## config.mk

```make
export PLATFORM = ihp-sg13g2
export DESIGN_NAME = lcd_frame_scheduler_flat
export DESIGN_NICKNAME = d
export VERILOG_FILES = /design/src/rtl/lcd_pkg.sv /design/src/rtl/lcd_frame_scheduler_if.sv /design/src/rtl/lcd_write_phy.sv /design/src/rtl/lcd_frame_scheduler.sv /design/src/flat_wrapper.sv
export SDC_FILE = /design/constraint.sdc
export NUM_CORES = 1
export LEC_CHECK = 0
export BUFFER_PORTS_ARGS = -buffer_cell sg13g2_buf_2
export CAP_MARGIN = 20
export CORE_MARGIN = 24
export CORE_UTILIZATION = 40
export DETAILED_ROUTE_END_ITERATION = 10
export PLACE_DENSITY = 0.55
export RECOVER_POWER = 50
export SLEW_MARGIN = 15
export SYNTH_ARGS = -nofsm -noshare
export SYNTH_HDL_FRONTEND = slang
export SYNTH_SLANG_ARGS = --single-unit
```

## constraint.sdc

```tcl
create_clock -name clk -period 1.5 [get_ports clk]
set_input_delay 0.225 -clock clk [delete_from_list [all_inputs] [get_ports clk]]
set_output_delay 0.225 -clock clk [all_outputs]
set_load 0.02 [all_outputs]
```

## src/rtl/lcd_pkg.sv

```systemverilog
// Shared types and HD44780 command constants for the LCD frame scheduler.
package lcd_pkg;

    typedef enum logic [2:0] {
        PWR_WAIT,
        INIT,
        LINE_ADDR,
        CHAR_FETCH,
        CHAR_WRITE,
        FRAME_END
    } state_t;

    typedef enum logic [1:0] {
        P_IDLE,
        P_SETUP,
        P_PULSE,
        P_WAIT
    } phy_state_t;

    localparam logic [7:0] CMD_FUNC_SET = 8'h38;
    localparam logic [7:0] CMD_DISP_ON  = 8'h0C;
    localparam logic [7:0] CMD_ENTRY    = 8'h06;
    localparam logic [7:0] CMD_CLEAR    = 8'h01;
    localparam logic [7:0] CMD_LINE0    = 8'h80;
    localparam logic [7:0] CMD_LINE1    = 8'hC0;

    // Mode blocks register their char one cycle after index changes.
    localparam int unsigned FETCH_CYC = 2;

    function automatic int unsigned max_of(input int unsigned a, input int unsigned b);
        return (a > b) ? a : b;
    endfunction

    function automatic logic [7:0] init_cmd(input logic [1:0] i);
        case (i)
            2'd0:    return CMD_FUNC_SET;
            2'd1:    return CMD_DISP_ON;
            2'd2:    return CMD_ENTRY;
            default: return CMD_CLEAR;
        endcase
    endfunction

endpackage

```

## src/rtl/lcd_frame_scheduler_if.sv

```systemverilog
// HD44780 parallel bus driven by the frame scheduler.
interface lcd_frame_scheduler_if;
    logic       lcd_e;
    logic       lcd_rs;
    logic       lcd_rw;
    logic [7:0] lcd_data;

    modport master (output lcd_e, output lcd_rs, output lcd_rw, output lcd_data);
    modport slave  (input  lcd_e, input  lcd_rs, input  lcd_rw, input  lcd_data);
endinterface

```

## src/rtl/lcd_write_phy.sv

```systemverilog
// Single-byte HD44780 write strobe: setup, E pulse, post-write wait, then done.
module lcd_write_phy
    import lcd_pkg::*;
#(
    parameter int unsigned SETUP_CYC     = 3,
    parameter int unsigned E_PW_CYC      = 25,
    parameter int unsigned CHAR_WAIT_CYC = 2500,
    parameter int unsigned CLR_WAIT_CYC  = 100000,
    parameter int unsigned CNT_W         = 17
) (
    input  logic       clk,
    input  logic       rst,
    input  logic       start,
    input  logic [7:0] wr_byte,
    input  logic       wr_rs,
    output logic       lcd_e,
    output logic       lcd_rs,
    output logic [7:0] lcd_data,
    output logic       done
);

    phy_state_t       state;
    logic [CNT_W-1:0] cnt;

    always_ff @(posedge clk) begin
        if (!rst) begin
            state    <= P_IDLE;
            cnt      <= '0;
            lcd_e    <= 1'b0;
            lcd_rs   <= 1'b0;
            lcd_data <= '0;
            done     <= 1'b0;
        end else begin
            done <= 1'b0;
            case (state)
                P_IDLE: begin
                    if (start) begin
                        lcd_data <= wr_byte;
                        lcd_rs   <= wr_rs;
                        cnt      <= CNT_W'(SETUP_CYC - 1);
                        state    <= P_SETUP;
                    end
                end
                P_SETUP: begin
                    if (cnt == '0) begin
                        lcd_e <= 1'b1;
                        cnt   <= CNT_W'(E_PW_CYC - 1);
                        state <= P_PULSE;
                    end else begin
                        cnt <= cnt - 1'b1;
                    end
                end
                P_PULSE: begin
                    if (cnt == '0) begin
                        lcd_e <= 1'b0;
                        // Clear-display needs the long execution wait.
                        cnt   <= (!lcd_rs && lcd_data == CMD_CLEAR) ? CNT_W'(CLR_WAIT_CYC - 1)
                                                                   : CNT_W'(CHAR_WAIT_CYC - 1);
                        state <= P_WAIT;
                    end else begin
                        cnt <= cnt - 1'b1;
                    end
                end
                P_WAIT: begin
                    if (cnt == '0) begin
                        done  <= 1'b1;
                        state <= P_IDLE;
                    end else begin
                        cnt <= cnt - 1'b1;
                    end
                end
                default: state <= P_IDLE;
            endcase
        end
    end

endmodule

```

## src/rtl/lcd_frame_scheduler.sv

```systemverilog
// Refreshes a 2x16 HD44780 display from one of four mode blocks, frame after frame.
module lcd_frame_scheduler
    import lcd_pkg::*;
#(
    parameter int unsigned PWRUP_CYC     = 750000,
    parameter int unsigned E_PW_CYC      = 25,
    parameter int unsigned SETUP_CYC     = 3,
    parameter int unsigned CHAR_WAIT_CYC = 2500,
    parameter int unsigned CLR_WAIT_CYC  = 100000
) (
    input  logic                   clk,
    input  logic                   rst,
    input  logic [1:0]             mode_sel,
    input  logic [7:0]             char_clk,
    input  logic [7:0]             char_stop,
    input  logic [7:0]             char_alarm,
    input  logic [7:0]             char_set,
    output logic [4:0]             index,
    output logic                   frame_done,
    lcd_frame_scheduler_if.master  lcd
);

    localparam int unsigned MAX_CYC = max_of(max_of(max_of(PWRUP_CYC, E_PW_CYC),
                                                    max_of(SETUP_CYC, CHAR_WAIT_CYC)),
                                             CLR_WAIT_CYC);
    localparam int unsigned CNT_W   = $clog2(MAX_CYC + 1);

    state_t           state;
    logic [CNT_W-1:0] cnt;
    logic [1:0]       init_idx;
    logic [1:0]       mode_q;
    logic             issued;
    logic             wr_start;
    logic             wr_rs;
    logic [7:0]       wr_byte;
    logic             wr_done;
    logic [7:0]       char_sel;
    logic             phy_e;
    logic             phy_rs;
    logic [7:0]       phy_data;

    always_comb begin
        char_sel = char_clk;
        case (mode_q)
            2'd0:    char_sel = char_clk;
            2'd1:    char_sel = char_stop;
            2'd2:    char_sel = char_alarm;
            default: char_sel = char_set;
        endcase
    end

    always_ff @(posedge clk) begin
        if (!rst) begin
            state      <= PWR_WAIT;
            cnt        <= '0;
            init_idx   <= '0;
            mode_q     <= '0;
            index      <= '0;
            issued     <= 1'b0;
            wr_start   <= 1'b0;
            wr_rs      <= 1'b0;
            wr_byte    <= '0;
            frame_done <= 1'b0;
        end else begin
            wr_start   <= 1'b0;
            frame_done <= 1'b0;
            case (state)
                PWR_WAIT: begin
                    if (cnt == CNT_W'(PWRUP_CYC - 1)) begin
                        cnt   <= '0;
                        state <= INIT;
                    end else begin
                        cnt <= cnt + 1'b1;
                    end
                end
                INIT: begin
                    if (!issued) begin
                        wr_start <= 1'b1;
                        wr_byte  <= init_cmd(init_idx);
                        wr_rs    <= 1'b0;
                        issued   <= 1'b1;
                    end else if (wr_done) begin
                        issued <= 1'b0;
                        if (init_idx == 2'd3) begin
                            init_idx <= '0;
                            state    <= LINE_ADDR;
                        end else begin
                            init_idx <= init_idx + 2'd1;
                        end
                    end
                end
                LINE_ADDR: begin
                    if (!issued) begin
                        // Mode is frozen for a whole frame at the line-0 address write.
                        if (index == 5'd0) mode_q <= mode_sel;
                        wr_start <= 1'b1;
                        wr_byte  <= index[4] ? CMD_LINE1 : CMD_LINE0;
                        wr_rs    <= 1'b0;
                        issued   <= 1'b1;
                    end else if (wr_done) begin
                        issued <= 1'b0;
                        cnt    <= '0;
                        state  <= CHAR_FETCH;
                    end
                end
                CHAR_FETCH: begin
                    if (cnt == CNT_W'(FETCH_CYC - 1)) begin
                        cnt     <= '0;
                        wr_byte <= char_sel;
                        wr_rs   <= 1'b1;
                        state   <= CHAR_WRITE;
                    end else begin
                        cnt <= cnt + 1'b1;
                    end
                end
                CHAR_WRITE: begin
                    if (!issued) begin
                        wr_start <= 1'b1;
                        issued   <= 1'b1;
                    end else if (wr_done) begin
                        issued <= 1'b0;
                        if (index == 5'd31) begin
                            index      <= '0;
                            frame_done <= 1'b1;
                            state      <= FRAME_END;
                        end else begin
                            index <= index + 5'd1;
                            state <= (index == 5'd15) ? LINE_ADDR : CHAR_FETCH;
                        end
                    end
                end
                FRAME_END: state <= LINE_ADDR;
                default:   state <= PWR_WAIT;
            endcase
        end
    end

    lcd_write_phy #(
        .SETUP_CYC     (SETUP_CYC),
        .E_PW_CYC      (E_PW_CYC),
        .CHAR_WAIT_CYC (CHAR_WAIT_CYC),
        .CLR_WAIT_CYC  (CLR_WAIT_CYC),
        .CNT_W         (CNT_W)
    ) u_phy (
        .clk      (clk),
        .rst      (rst),
        .start    (wr_start),
        .wr_byte  (wr_byte),
        .wr_rs    (wr_rs),
        .lcd_e    (phy_e),
        .lcd_rs   (phy_rs),
        .lcd_data (phy_data),
        .done     (wr_done)
    );

    assign lcd.lcd_e    = phy_e;
    assign lcd.lcd_rs   = phy_rs;
    assign lcd.lcd_data = phy_data;
    assign lcd.lcd_rw   = 1'b0;

endmodule

```

## src/flat_wrapper.sv

```systemverilog
// flat-port wrapper written by rule: the top's interface ports become plain ports
module lcd_frame_scheduler_flat import lcd_pkg::*;
#(
    parameter int unsigned PWRUP_CYC     = 750000,
    parameter int unsigned E_PW_CYC      = 25,
    parameter int unsigned SETUP_CYC     = 3,
    parameter int unsigned CHAR_WAIT_CYC = 2500,
    parameter int unsigned CLR_WAIT_CYC  = 100000
)
  (clk, rst, mode_sel, char_clk, char_stop, char_alarm, char_set, index, frame_done, lcd_lcd_e, lcd_lcd_rs, lcd_lcd_rw, lcd_lcd_data);
  lcd_frame_scheduler_if lcd_i ();
  input  logic clk;
  input  logic rst;
  input  logic [1:0] mode_sel;
  input  logic [7:0] char_clk;
  input  logic [7:0] char_stop;
  input  logic [7:0] char_alarm;
  input  logic [7:0] char_set;
  output logic [4:0] index;
  output logic frame_done;
  output wire logic [$bits(lcd_i.lcd_e)-1:0] lcd_lcd_e;
  output wire logic [$bits(lcd_i.lcd_rs)-1:0] lcd_lcd_rs;
  output wire logic [$bits(lcd_i.lcd_rw)-1:0] lcd_lcd_rw;
  output wire logic [$bits(lcd_i.lcd_data)-1:0] lcd_lcd_data;
  assign lcd_lcd_e = lcd_i.lcd_e;
  assign lcd_lcd_rs = lcd_i.lcd_rs;
  assign lcd_lcd_rw = lcd_i.lcd_rw;
  assign lcd_lcd_data = lcd_i.lcd_data;
  lcd_frame_scheduler #(.PWRUP_CYC(PWRUP_CYC), .E_PW_CYC(E_PW_CYC), .SETUP_CYC(SETUP_CYC), .CHAR_WAIT_CYC(CHAR_WAIT_CYC), .CLR_WAIT_CYC(CLR_WAIT_CYC)) u_core (.clk(clk), .rst(rst), .mode_sel(mode_sel), .char_clk(char_clk), .char_stop(char_stop), .char_alarm(char_alarm), .char_set(char_set), .index(index), .frame_done(frame_done), .lcd(lcd_i));
endmodule
```

==> out/qor.csv, run 1 <==
metric,value,unit
dr.pass1.iters,4,
synth_compound_area_share,14.55,%
cp-startpoint,u_core.u_phy.cnt[3],
timing.critical_path.to_type,flop,
wl_metal3,7543,um
synthXorXnorAreaFrac,2.843,%
cap_violations,0,
worstHoldPathCells,3,
power.leakage,699.3,nW
grt_max_degree,17,
yosys_warnings,1,
num_antenna_cells,0,
worstMarginPinSlew,0.3341,ns
worstPathMaxFanout,6,
vias,4454,
portBuffers,51,
powerDensity,781.2,mW/mm^2
std_cell_rows,38,
finalNetCount,768,
fin_ws,0.05900,ns
yosys.area.top_type_share,43.47,%
clockRootBuffer,buf_8,
required,1.67,ns
yosysUniqueCellTypes,37,
cts_sinks,77,
hp-class,in -> reg,
vias_per_cell,6.076,
crit_type,reg -> reg,
grt_first_pass_wirelength,28410,um
ys_top_cells_by_count,"dfrbpq_1 (77), a21oi_1 (54), nand2_1 (46)",
clockBufferDepth,2,
ys.flop_type,dfrbpq_1,
ant_nets,0,
cts_made_buffers,17,
reg2regPathDepth,7,
ir_worst_vdd,0.01644,V
min_from,mode_sel[1],
synth_comb_area_leader,simple AND/OR/NAND/NOR gates,
ff2ff_setup_slack,0.06,ns
netlist_instances,572,
synth_mux_area_share,4.349,%
violations,max-fanout violations,
dp_hpwl,13850,um
overflow,0,
multi_input_area,0.004313,sq mm
dp_cells,702,
fp.dieW,195.3,um
routed_wl,17770,um
r2r_start,u_core.u_phy.cnt[3],
nFillCells,1285,
fin_skew,0.006365,ns
fmax,0.6940,GHz
status,finished with violations,
die_area,0.03814,sq mm
grt_pass1_vias,4501,
worstPathArrival,1.61,ns
setup_viol_count_final,0,
clk_pin_slew,0.03,ns
hold_end,u_core.mode_q[1],
grtUsageTotal,6.385,%
max_slew_margin,86.68,%
core_area,0.02110,sq mm
synth_most_common_cell,dfrbpq_1,
avgSynthCellArea,15.17,sq um
fin_tns_setup,0,ns
area_delta_synth_final,21.41,%
layout-drive-gt1-share,9.550,%
ys_seq_area_share,43.47,%
wl_metal2,9839,um
drt_iter0_drc,278,
synth_simple_gate_area_share,27.70,%
antenna_found_initial,0,
period_needed,1.441,ns
route.detailed.drc,0,
synth_top_cells_by_area,"dfrbpq_1 (43%), a21oi_1 (5.6%), o21ai_1 (4.7%), nand2_1 (3.8%), mux4_1 (3.5%)",
slew_violations,0,
final_util,49.94,%
clk_latency,0.30,ns
finalCritPeriodShare,96.07,%
r2r_end,u_core.u_phy.cnt[14],
synth-seq-cells,77,
place_ws,0.02640,ns
area.sequential,0.003772,sq mm
drv_fanout,1,
p_total,8.230,mW
syn_area,0.008678,sq mm
post_drt_wl_per_cell,24.25,um
htreeDepth,4,
synth_area_leader_cell,dfrbpq_1,
cts_tree,done,
pin_count,53,
die_h,195.3,um
routabilityCongestion,0.5054,
crit_path_start_kind,flop,
initial_utilization,41.13,%
wl_metal4,376,um
nWellTaps,0,
hold_viol_final,0,
layoutNonFillerInstCount,733,
power breakdown:
| group | switching, mW | internal [mW] |
|---|---|---|
| logic | 1.72 | 1.08 |
| registers | 0.112 | 3.04 |
| clock network | 0.672 | 1.60 |
| total | 2.50 | 5.73 |
metal layers:
layer   up-vias  global-route usage [%]  share of wire (%)
Metal1     2344                       -                  -
Metal2     2024                   16.53                 55
Metal3       84                   9.686                 42
Metal4        2                 0.09191                2.1
Metal5        -                       0              0.068
placed cells by master, fill, tap and decap left out, types with 9 or more instances in the layout:
cell type | netlist | layout
a21oi_1 | 54 | 54
a221oi_1 | 15 | 15
and2_1 | 14 | 14
and4_1 | 10 | 10
buf_1 | 41 | 75
buf_16 | 0 | 16
buf_2 | 9 | 40
dfrbpq_1 | 77 | 77
inv_1 | 31 | 34
nand2_1 | 46 | 46
nand2b_1 | 11 | 11
nand3_1 | 29 | 29
nand4_1 | 11 | 11
nor2_1 | 40 | 40
nor3_1 | 28 | 28
nor4_1 | 21 | 19
o21ai_1 | 45 | 45
or2_1 | 9 | 9
tiehi | 1 | 77
xnor2_1 | 14 | 14
stage by stage:
| step | hold WS, ns | area [sq um] |
|---|---|---|
| floorplan | 0.2702 | 9230 |
| global placement | 0.2874 | 9696 |
| detailed placement | 0.2866 | 9696 |
| CTS | 0.07886 | 10460 |
| global route | 0.08742 | 10540 |
| finish | 0.1026 | 10540 |
logic make-up (layout without fill, tap and decap cells):
logic type / count (synthesis) / count (layout)
XOR/XNOR: 17 / 17
AND/OR/NAND/NOR: 254 / 254
buffers and inverters: 84 / 169
other: 2 / 78
flip-flops: 77 / 77
AO/OA/AOI/OAI: 126 / 126
multiplexers: 12 / 12
worst max path at each step:
stage                      endpoint  cells after the start
6_report       u_core.u_phy.cnt[14]                      7
3_3_place_gp    u_core.u_phy.cnt[4]                      7
2_1_floorplan  u_core.u_phy.cnt[16]                      7
5_1_grt        u_core.u_phy.cnt[15]                      7
4_1_cts         u_core.u_phy.cnt[8]                      7
3_5_place_dp    u_core.u_phy.cnt[8]                      7
sequential cells by signal (all words and copies together) (netlist names):
signal	flops
u_core.init_idx	2
u_core.cnt	20
u_core.wr_byte	8
u_core.issued	1
u_core.wr_start	1
u_core.index	5
u_core.wr_rs	1
u_core.u_phy.cnt	20
u_core.mode_q	2
u_core.u_phy.lcd_rs	1
u_core.u_phy.done	1
u_core.state	3
u_core.u_phy.lcd_e	1
u_core.u_phy.lcd_data	8
u_core.u_phy.state	2
u_core.frame_done	1
critical path: stages (launching register included):
cell      delay (ns)
dfrbpq_1        0.19
or4_1           0.29
buf_1           0.11
nor4_2          0.25
buf_1           0.19
a21oi_1         0.09
o21ai_1         0.13
o21ai_1         0.07
what timing repair did:
| action | in CTS | in global routing |
|---|---|---|
| gates resized for setup | 0 | 3 |
| hold buffers | 0 | 0 |
| setup buffers | 0 | 11 |
| setup endpoints to repair | 0 | 17 |
cell type report:
cell class,instances,share of cell area [%]
Clock buffer,17,7.112
Inverter,31,1.602
Multi-Input combinational cell,409,40.93
Clock inverter,3,0.1550
Tie cell,78,5.373
Sequential cell,77,35.80
Timing Repair Buffer,118,9.024
(Power assumes the default switching activity.)
==> run 2, diff against run 1 <==
Clock period 1.5 ns to 1.8 ns, I/O delays scaled along.
==> out/qor.csv, run 2 (same netlist as run 1, synthesis figures left out) <==
metric,value,unit,change
status,finished with violations,,
violations,max-fanout violations,,
crit_path_start_kind,flop,,
fin_skew,0.007663,ns,+0.001297 ns
route.detailed.drc,0,,unchanged
layout-drive-gt1-share,8.523,%,-1.0 points
die_h,195.3,um,unchanged
fp.dieW,195.3,um,unchanged
worstPathMaxFanout,8,,+2
grt_pass1_vias,4371,,-2.9%
r2r_end,u_core.u_phy.cnt[3],,
crit_family,simple AND/OR/NAND/NOR gates,,
num_antenna_cells,0,,unchanged
area.sequential,0.003772,sq mm,unchanged
area_delta_synth_final,18.38,%,
layout_common_cells,"dfrbpq_1 (77), tiehi (77), a21oi_1 (54), buf_1 (54), nand2_1 (46)",,
nWellTaps,0,,unchanged
finalNetCount,739,,-3.8%
fin_tns_setup,0,ns,unchanged
path_cells,or4_1 -> nor4_2 -> buf_1 -> a21oi_2 -> buf_1 -> o21ai_1 -> a221oi_1,,
cts_made_buffers,17,,unchanged
cts_sinks,77,,unchanged
finalCritPeriodShare,91.97,%,-4.1 points
rsz0062_at_grt,false,,
overflow,0,,unchanged
powerDensity,630.1,mW/mm^2,-19%
drt_iter0_drc,198,,-29%
ant_nets,0,,unchanged
core_area,0.02110,sq mm,unchanged
required,1.95,ns,+0.28 ns
antenna_found_initial,0,,unchanged
hp-class,in -> reg,,
post_drt_wl_per_cell,24.46,um,+0.87%
hold_viol_final,0,,unchanged
cts_tree,done,,
worstPathArrival,1.81,ns,+0.20 ns
r2r_start,u_core.u_phy.cnt[0],,
crit_type,reg -> reg,,
reg2regPathDepth,7,,unchanged
critPathCapture,u_core.u_phy.cnt[3],,
vias_per_cell,6.072,,about the same
std_cell_rows,38,,unchanged
worstMarginPinSlew,0.4051,ns,+0.07101 ns
ff2ff_setup_slack,0.14,ns,+0.09 ns
final_util,48.69,%,-1.2 points
crit_top_cell,buf_1,,
slowest_delay,0.34,ns,+0.05 ns
routabilityCongestion,0.5061,,+0.14%
pin_count,53,,unchanged
portBuffers,51,,unchanged
clockRootBuffer,buf_8,,
dp_hpwl,13500,um,-2.5%
worst-path-stages,7,,unchanged
routed_wl,17220,um,-3.1%
slew_violations,0,,unchanged
clockBufferDepth,2,,unchanged
max_slew_margin,83.84,%,-2.8 points
initial_utilization,41.13,%,unchanged
cp_num_buf_inv,2,,unchanged
cap_violations,0,,unchanged
clk_pin_slew,0.03,ns,about the same
multi_input_area,0.004291,sq mm,-0.50%
clk_latency,0.30,ns,about the same
grt_max_degree,17,,unchanged
postCtsSetupBuffers,0,,unchanged
reg_top3,"u_core.cnt: 20 flops, u_core.u_phy.cnt: 20 flops",,
post_cts_resized,0,,unchanged
die_area,0.03814,sq mm,unchanged
setup_viol_count_final,0,,unchanged
ir_worst_vdd,0.01299,V,-21%
drv_fanout,1,,unchanged
vias,4275,,-4.0%
power.leakage,717.1,nW,+2.5%
dr.pass1.iters,4,,unchanged
grtUsageTotal,6.102,%,-0.28 points
htreeDepth,4,,unchanged
cp-startpoint,u_core.u_phy.cnt[0],,
fmax,0.6041,GHz,-13%
timing.critical_path.to_type,flop,,
cp_slowest_cell,or4_1,,
postCtsHoldBufs,0,,unchanged
period_needed,1.655,ns,+0.2144 ns
nFillCells,1269,,-1.2%
grt_first_pass_wirelength,27320,um,-3.9%
==> run 2: layout make-up <==
type / instances / area share (%)
Sequential cell: 77 / 36.72
Clock buffer: 17 / 7.294
Multi-Input combinational cell: 409 / 41.77
Clock inverter: 3 / 0.1590
Inverter: 31 / 1.643
Timing Repair Buffer: 89 / 6.906
Tie cell: 78 / 5.510
==> run 2: routing by layer <==
metal | track usage (%) | wire length [um] | up-vias
Metal5 | 0 | 0 | -
Metal2 | 15.37 | 9402 | 1930
Metal3 | 9.659 | 7509 | 67
Metal1 | - | - | 2278
Metal4 | 0 | 305 | 0
==> run 2: how the worst min path moves through the flow <==
stage	start	end	slack [ns]	depth (start not counted)
6_report	mode_sel[1]	u_core.mode_q[1]	0.15	3
5_1_grt	mode_sel[1]	u_core.mode_q[1]	0.11	3
4_1_cts	mode_sel[1]	u_core.mode_q[1]	0.13	3
3_5_place_dp	u_core.wr_byte[1]	u_core.wr_byte[1]	0.29	2
3_3_place_gp	u_core.wr_byte[1]	u_core.wr_byte[1]	0.29	2
2_1_floorplan	u_core.wr_byte[0]	u_core.wr_byte[0]	0.27	2
==> run 2: per-stage QoR <==
stage	hold WS, ns	instance area [sq um]	setup WS [ns]	power, mW	cells
floorplan	0.2702	9230	0.4949	4.271	648
finish	0.1506	10270	0.1446	6.473	704
global route	0.1105	10270	0.03888	6.756	704
detailed placement	0.2883	9536	0.1735	4.545	684
global placement	0.2874	9536	0.2574	4.544	684
CTS	0.1331	10300	0.1744	6.468	704
==> run 2: worst reg2reg max path, delay by kind of cell, from the launching register on <==
family,cells,stage delay (ns)
simple gates,2,0.62
buf+inv,2,0.37
compound gates,3,0.31
flops,1,0.23
==> run 2: power breakdown <==
group	internal, mW	switching, mW
clock network	1.33	0.564
registers	2.53	0.0960
logic	0.637	1.31
total	4.50	1.97
==> run 3, diff against run 2 <==
Settings changed: GPL_ROUTABILITY_DRIVEN from default to 1, REMOVE_ABC_BUFFERS from default to 1.
==> out/qor.csv, run 3 (same netlist as run 1, synthesis figures left out) <==
metric,value,unit,change
status,finished with violations,,
violations,max-fanout violations,,
nWellTaps,0,,unchanged
r2r_end,u_core.u_phy.cnt[18],,
hp-class,in -> reg,,
drt_iter0_drc,191,,-3.5%
grt_pass1_vias,4342,,-0.66%
fmax,0.6210,GHz,+2.8%
reg2regPathDepth,7,,unchanged
layout_common_cells,"dfrbpq_1 (77), tiehi (77), buf_1 (58)",,
timing.critical_path.to_type,flop,,
reg_top3,"u_core.cnt: 20 flops, u_core.u_phy.cnt: 20 flops",,
htreeDepth,4,,unchanged
slowest_delay,0.36,ns,+0.02 ns
core_area,0.02110,sq mm,unchanged
cts_tree,done,,
r2r_start,u_core.u_phy.cnt[0],,
route.detailed.drc,0,,unchanged
drv_fanout,1,,unchanged
post_drt_wl_per_cell,25.10,um,+2.6%
ir_worst_vdd,0.02092,V,+61%
die_area,0.03814,sq mm,unchanged
cap_violations,0,,unchanged
hold_end,u_core.mode_q[1],,
dr.pass1.iters,4,,unchanged
grtUsageTotal,6.362,%,+0.26 points
required,1.97,ns,+0.02 ns
worstMarginPinSlew,0.4587,ns,+0.05356 ns
initial_utilization,41.13,%,unchanged
area_delta_synth_final,18.92,%,
ant_nets,0,,unchanged
grt_max_degree,17,,unchanged
worstPathMaxFanout,8,,unchanged
pin_count,53,,unchanged
finalCritPeriodShare,89.46,%,-2.5 points
final_util,48.92,%,+0.22 points
fin_tns_setup,0,ns,unchanged
ff2ff_setup_slack,0.19,ns,+0.05 ns
std_cell_rows,38,,unchanged
vias_per_cell,6.162,,+1.5%
rsz0062_at_grt,false,,
clockRootBuffer,buf_8,,
clockBufferDepth,2,,unchanged
cts_made_buffers,17,,unchanged
path_cells,or4_1 -> nor4_2 -> buf_2 -> nand3_1 -> a22oi_1 -> buf_1 -> a21oi_1,,
fp.dieW,195.3,um,unchanged
postCtsHoldBufs,0,,unchanged
cts_sinks,77,,unchanged
powerDensity,641.3,mW/mm^2,+1.8%
overflow,0,,unchanged
worstHoldPathCells,3,,unchanged
slew_violations,0,,unchanged
grt_first_pass_wirelength,28170,um,+3.1%
period_needed,1.610,ns,-0.04506 ns
setup_viol_count_final,0,,unchanged
max_slew_margin,81.71,%,-2.1 points
nFillCells,1274,,+0.39%
portBuffers,51,,unchanged
cp_slowest_cell,or4_1,,
clk_pin_slew,0.03,ns,about the same
finalNetCount,745,,+0.81%
crit_type,reg -> reg,,
hold_viol_final,0,,unchanged
clk_latency,0.30,ns,about the same
antenna_found_initial,0,,unchanged
worstPathArrival,1.78,ns,-0.03 ns
dp_hpwl,14040,um,+4.0%
power.leakage,715.5,nW,-0.22%
num_antenna_cells,0,,unchanged
die_h,195.3,um,unchanged
routabilityCongestion,0.5152,,+1.8%
vias,4375,,+2.3%
min_from,mode_sel[1],,
fin_skew,0.007359,ns,-0.0003036 ns
postCtsSetupBuffers,0,,unchanged
layout-drive-gt1-share,8.732,%,+0.21 points
crit_path_start_kind,flop,,
post_cts_resized,0,,unchanged
routed_wl,17820,um,+3.5%
## run 3: cell types whose count changed in the layout (fill, tap and decap cells not counted), sizes merged
cell	before	now
buf	106	112
## run 3: through the flow
stage               instances  power, mW  hold slack [ns]  worst slack [ns]  area [sq um]
CTS                       707      6.504           0.1116            0.1495         10330
global route              710      6.932           0.1218           0.05400         10320
detailed placement        687      4.568           0.2869            0.1495          9560
global placement          687      4.542           0.2884            0.2001          9560
floorplan                 595      4.056           0.2702            0.3421          8798
finish                    710      6.619           0.1394            0.1897         10320
## run 3: worst max path at each step
| stage | start | to | depth (start not counted) |
|---|---|---|---|
| 6_report | u_core.u_phy.cnt[0] | u_core.u_phy.cnt[18] | 7 |
| 5_1_grt | u_core.u_phy.cnt[0] | u_core.u_phy.cnt[18] | 7 |
| 4_1_cts | u_core.u_phy.cnt[0] | u_core.u_phy.cnt[5] | 7 |
| 3_5_place_dp | u_core.u_phy.cnt[0] | u_core.u_phy.cnt[5] | 7 |
| 3_3_place_gp | u_core.u_phy.cnt[0] | u_core.u_phy.cnt[5] | 7 |
| 2_1_floorplan | u_core.u_phy.cnt[0] | u_core.u_phy.cnt[10] | 5 |
## run 3: where the power goes
| group | internal, mW | total, mW | switching [mW] |
|---|---|---|---|
| clock | 1.33 | 1.91 | 0.577 |
| combinational | 0.742 | 2.07 | 1.33 |
| sequential | 2.53 | 2.64 | 0.101 |
| total | 4.61 | 6.62 | 2.01 |
## run 3: layout make-up
cell class,instances,area [sq um],area share [%]
clock buffer,17,749.3,7.261
clock inverter,3,16.33,0.1582
inverter,31,168.7,1.635
multi-input combinational,409,4291,41.58
sequential,77,3772,36.55
tie,78,566.1,5.485
timing repair buffer,95,756.6,7.331
## run 3: metal layers
layer / vias to the layer above / track usage [%] / routed length (um)
Metal4: 0 / 0 / 342
Metal2: 1984 / 16.10 / 9764
Metal3: 97 / 10.02 / 7713
Metal1: 2294 / - / -
Metal5: - / 0 / 0
## run 3: critical path, delay by kind of cell, from the launching register on
family,cells,cell delay [ns]
AO/OA/AOI/OAI,2,0.23
AND/OR/NAND/NOR,3,0.74
flip-flops,1,0.24
buffers and inverters,2,0.30
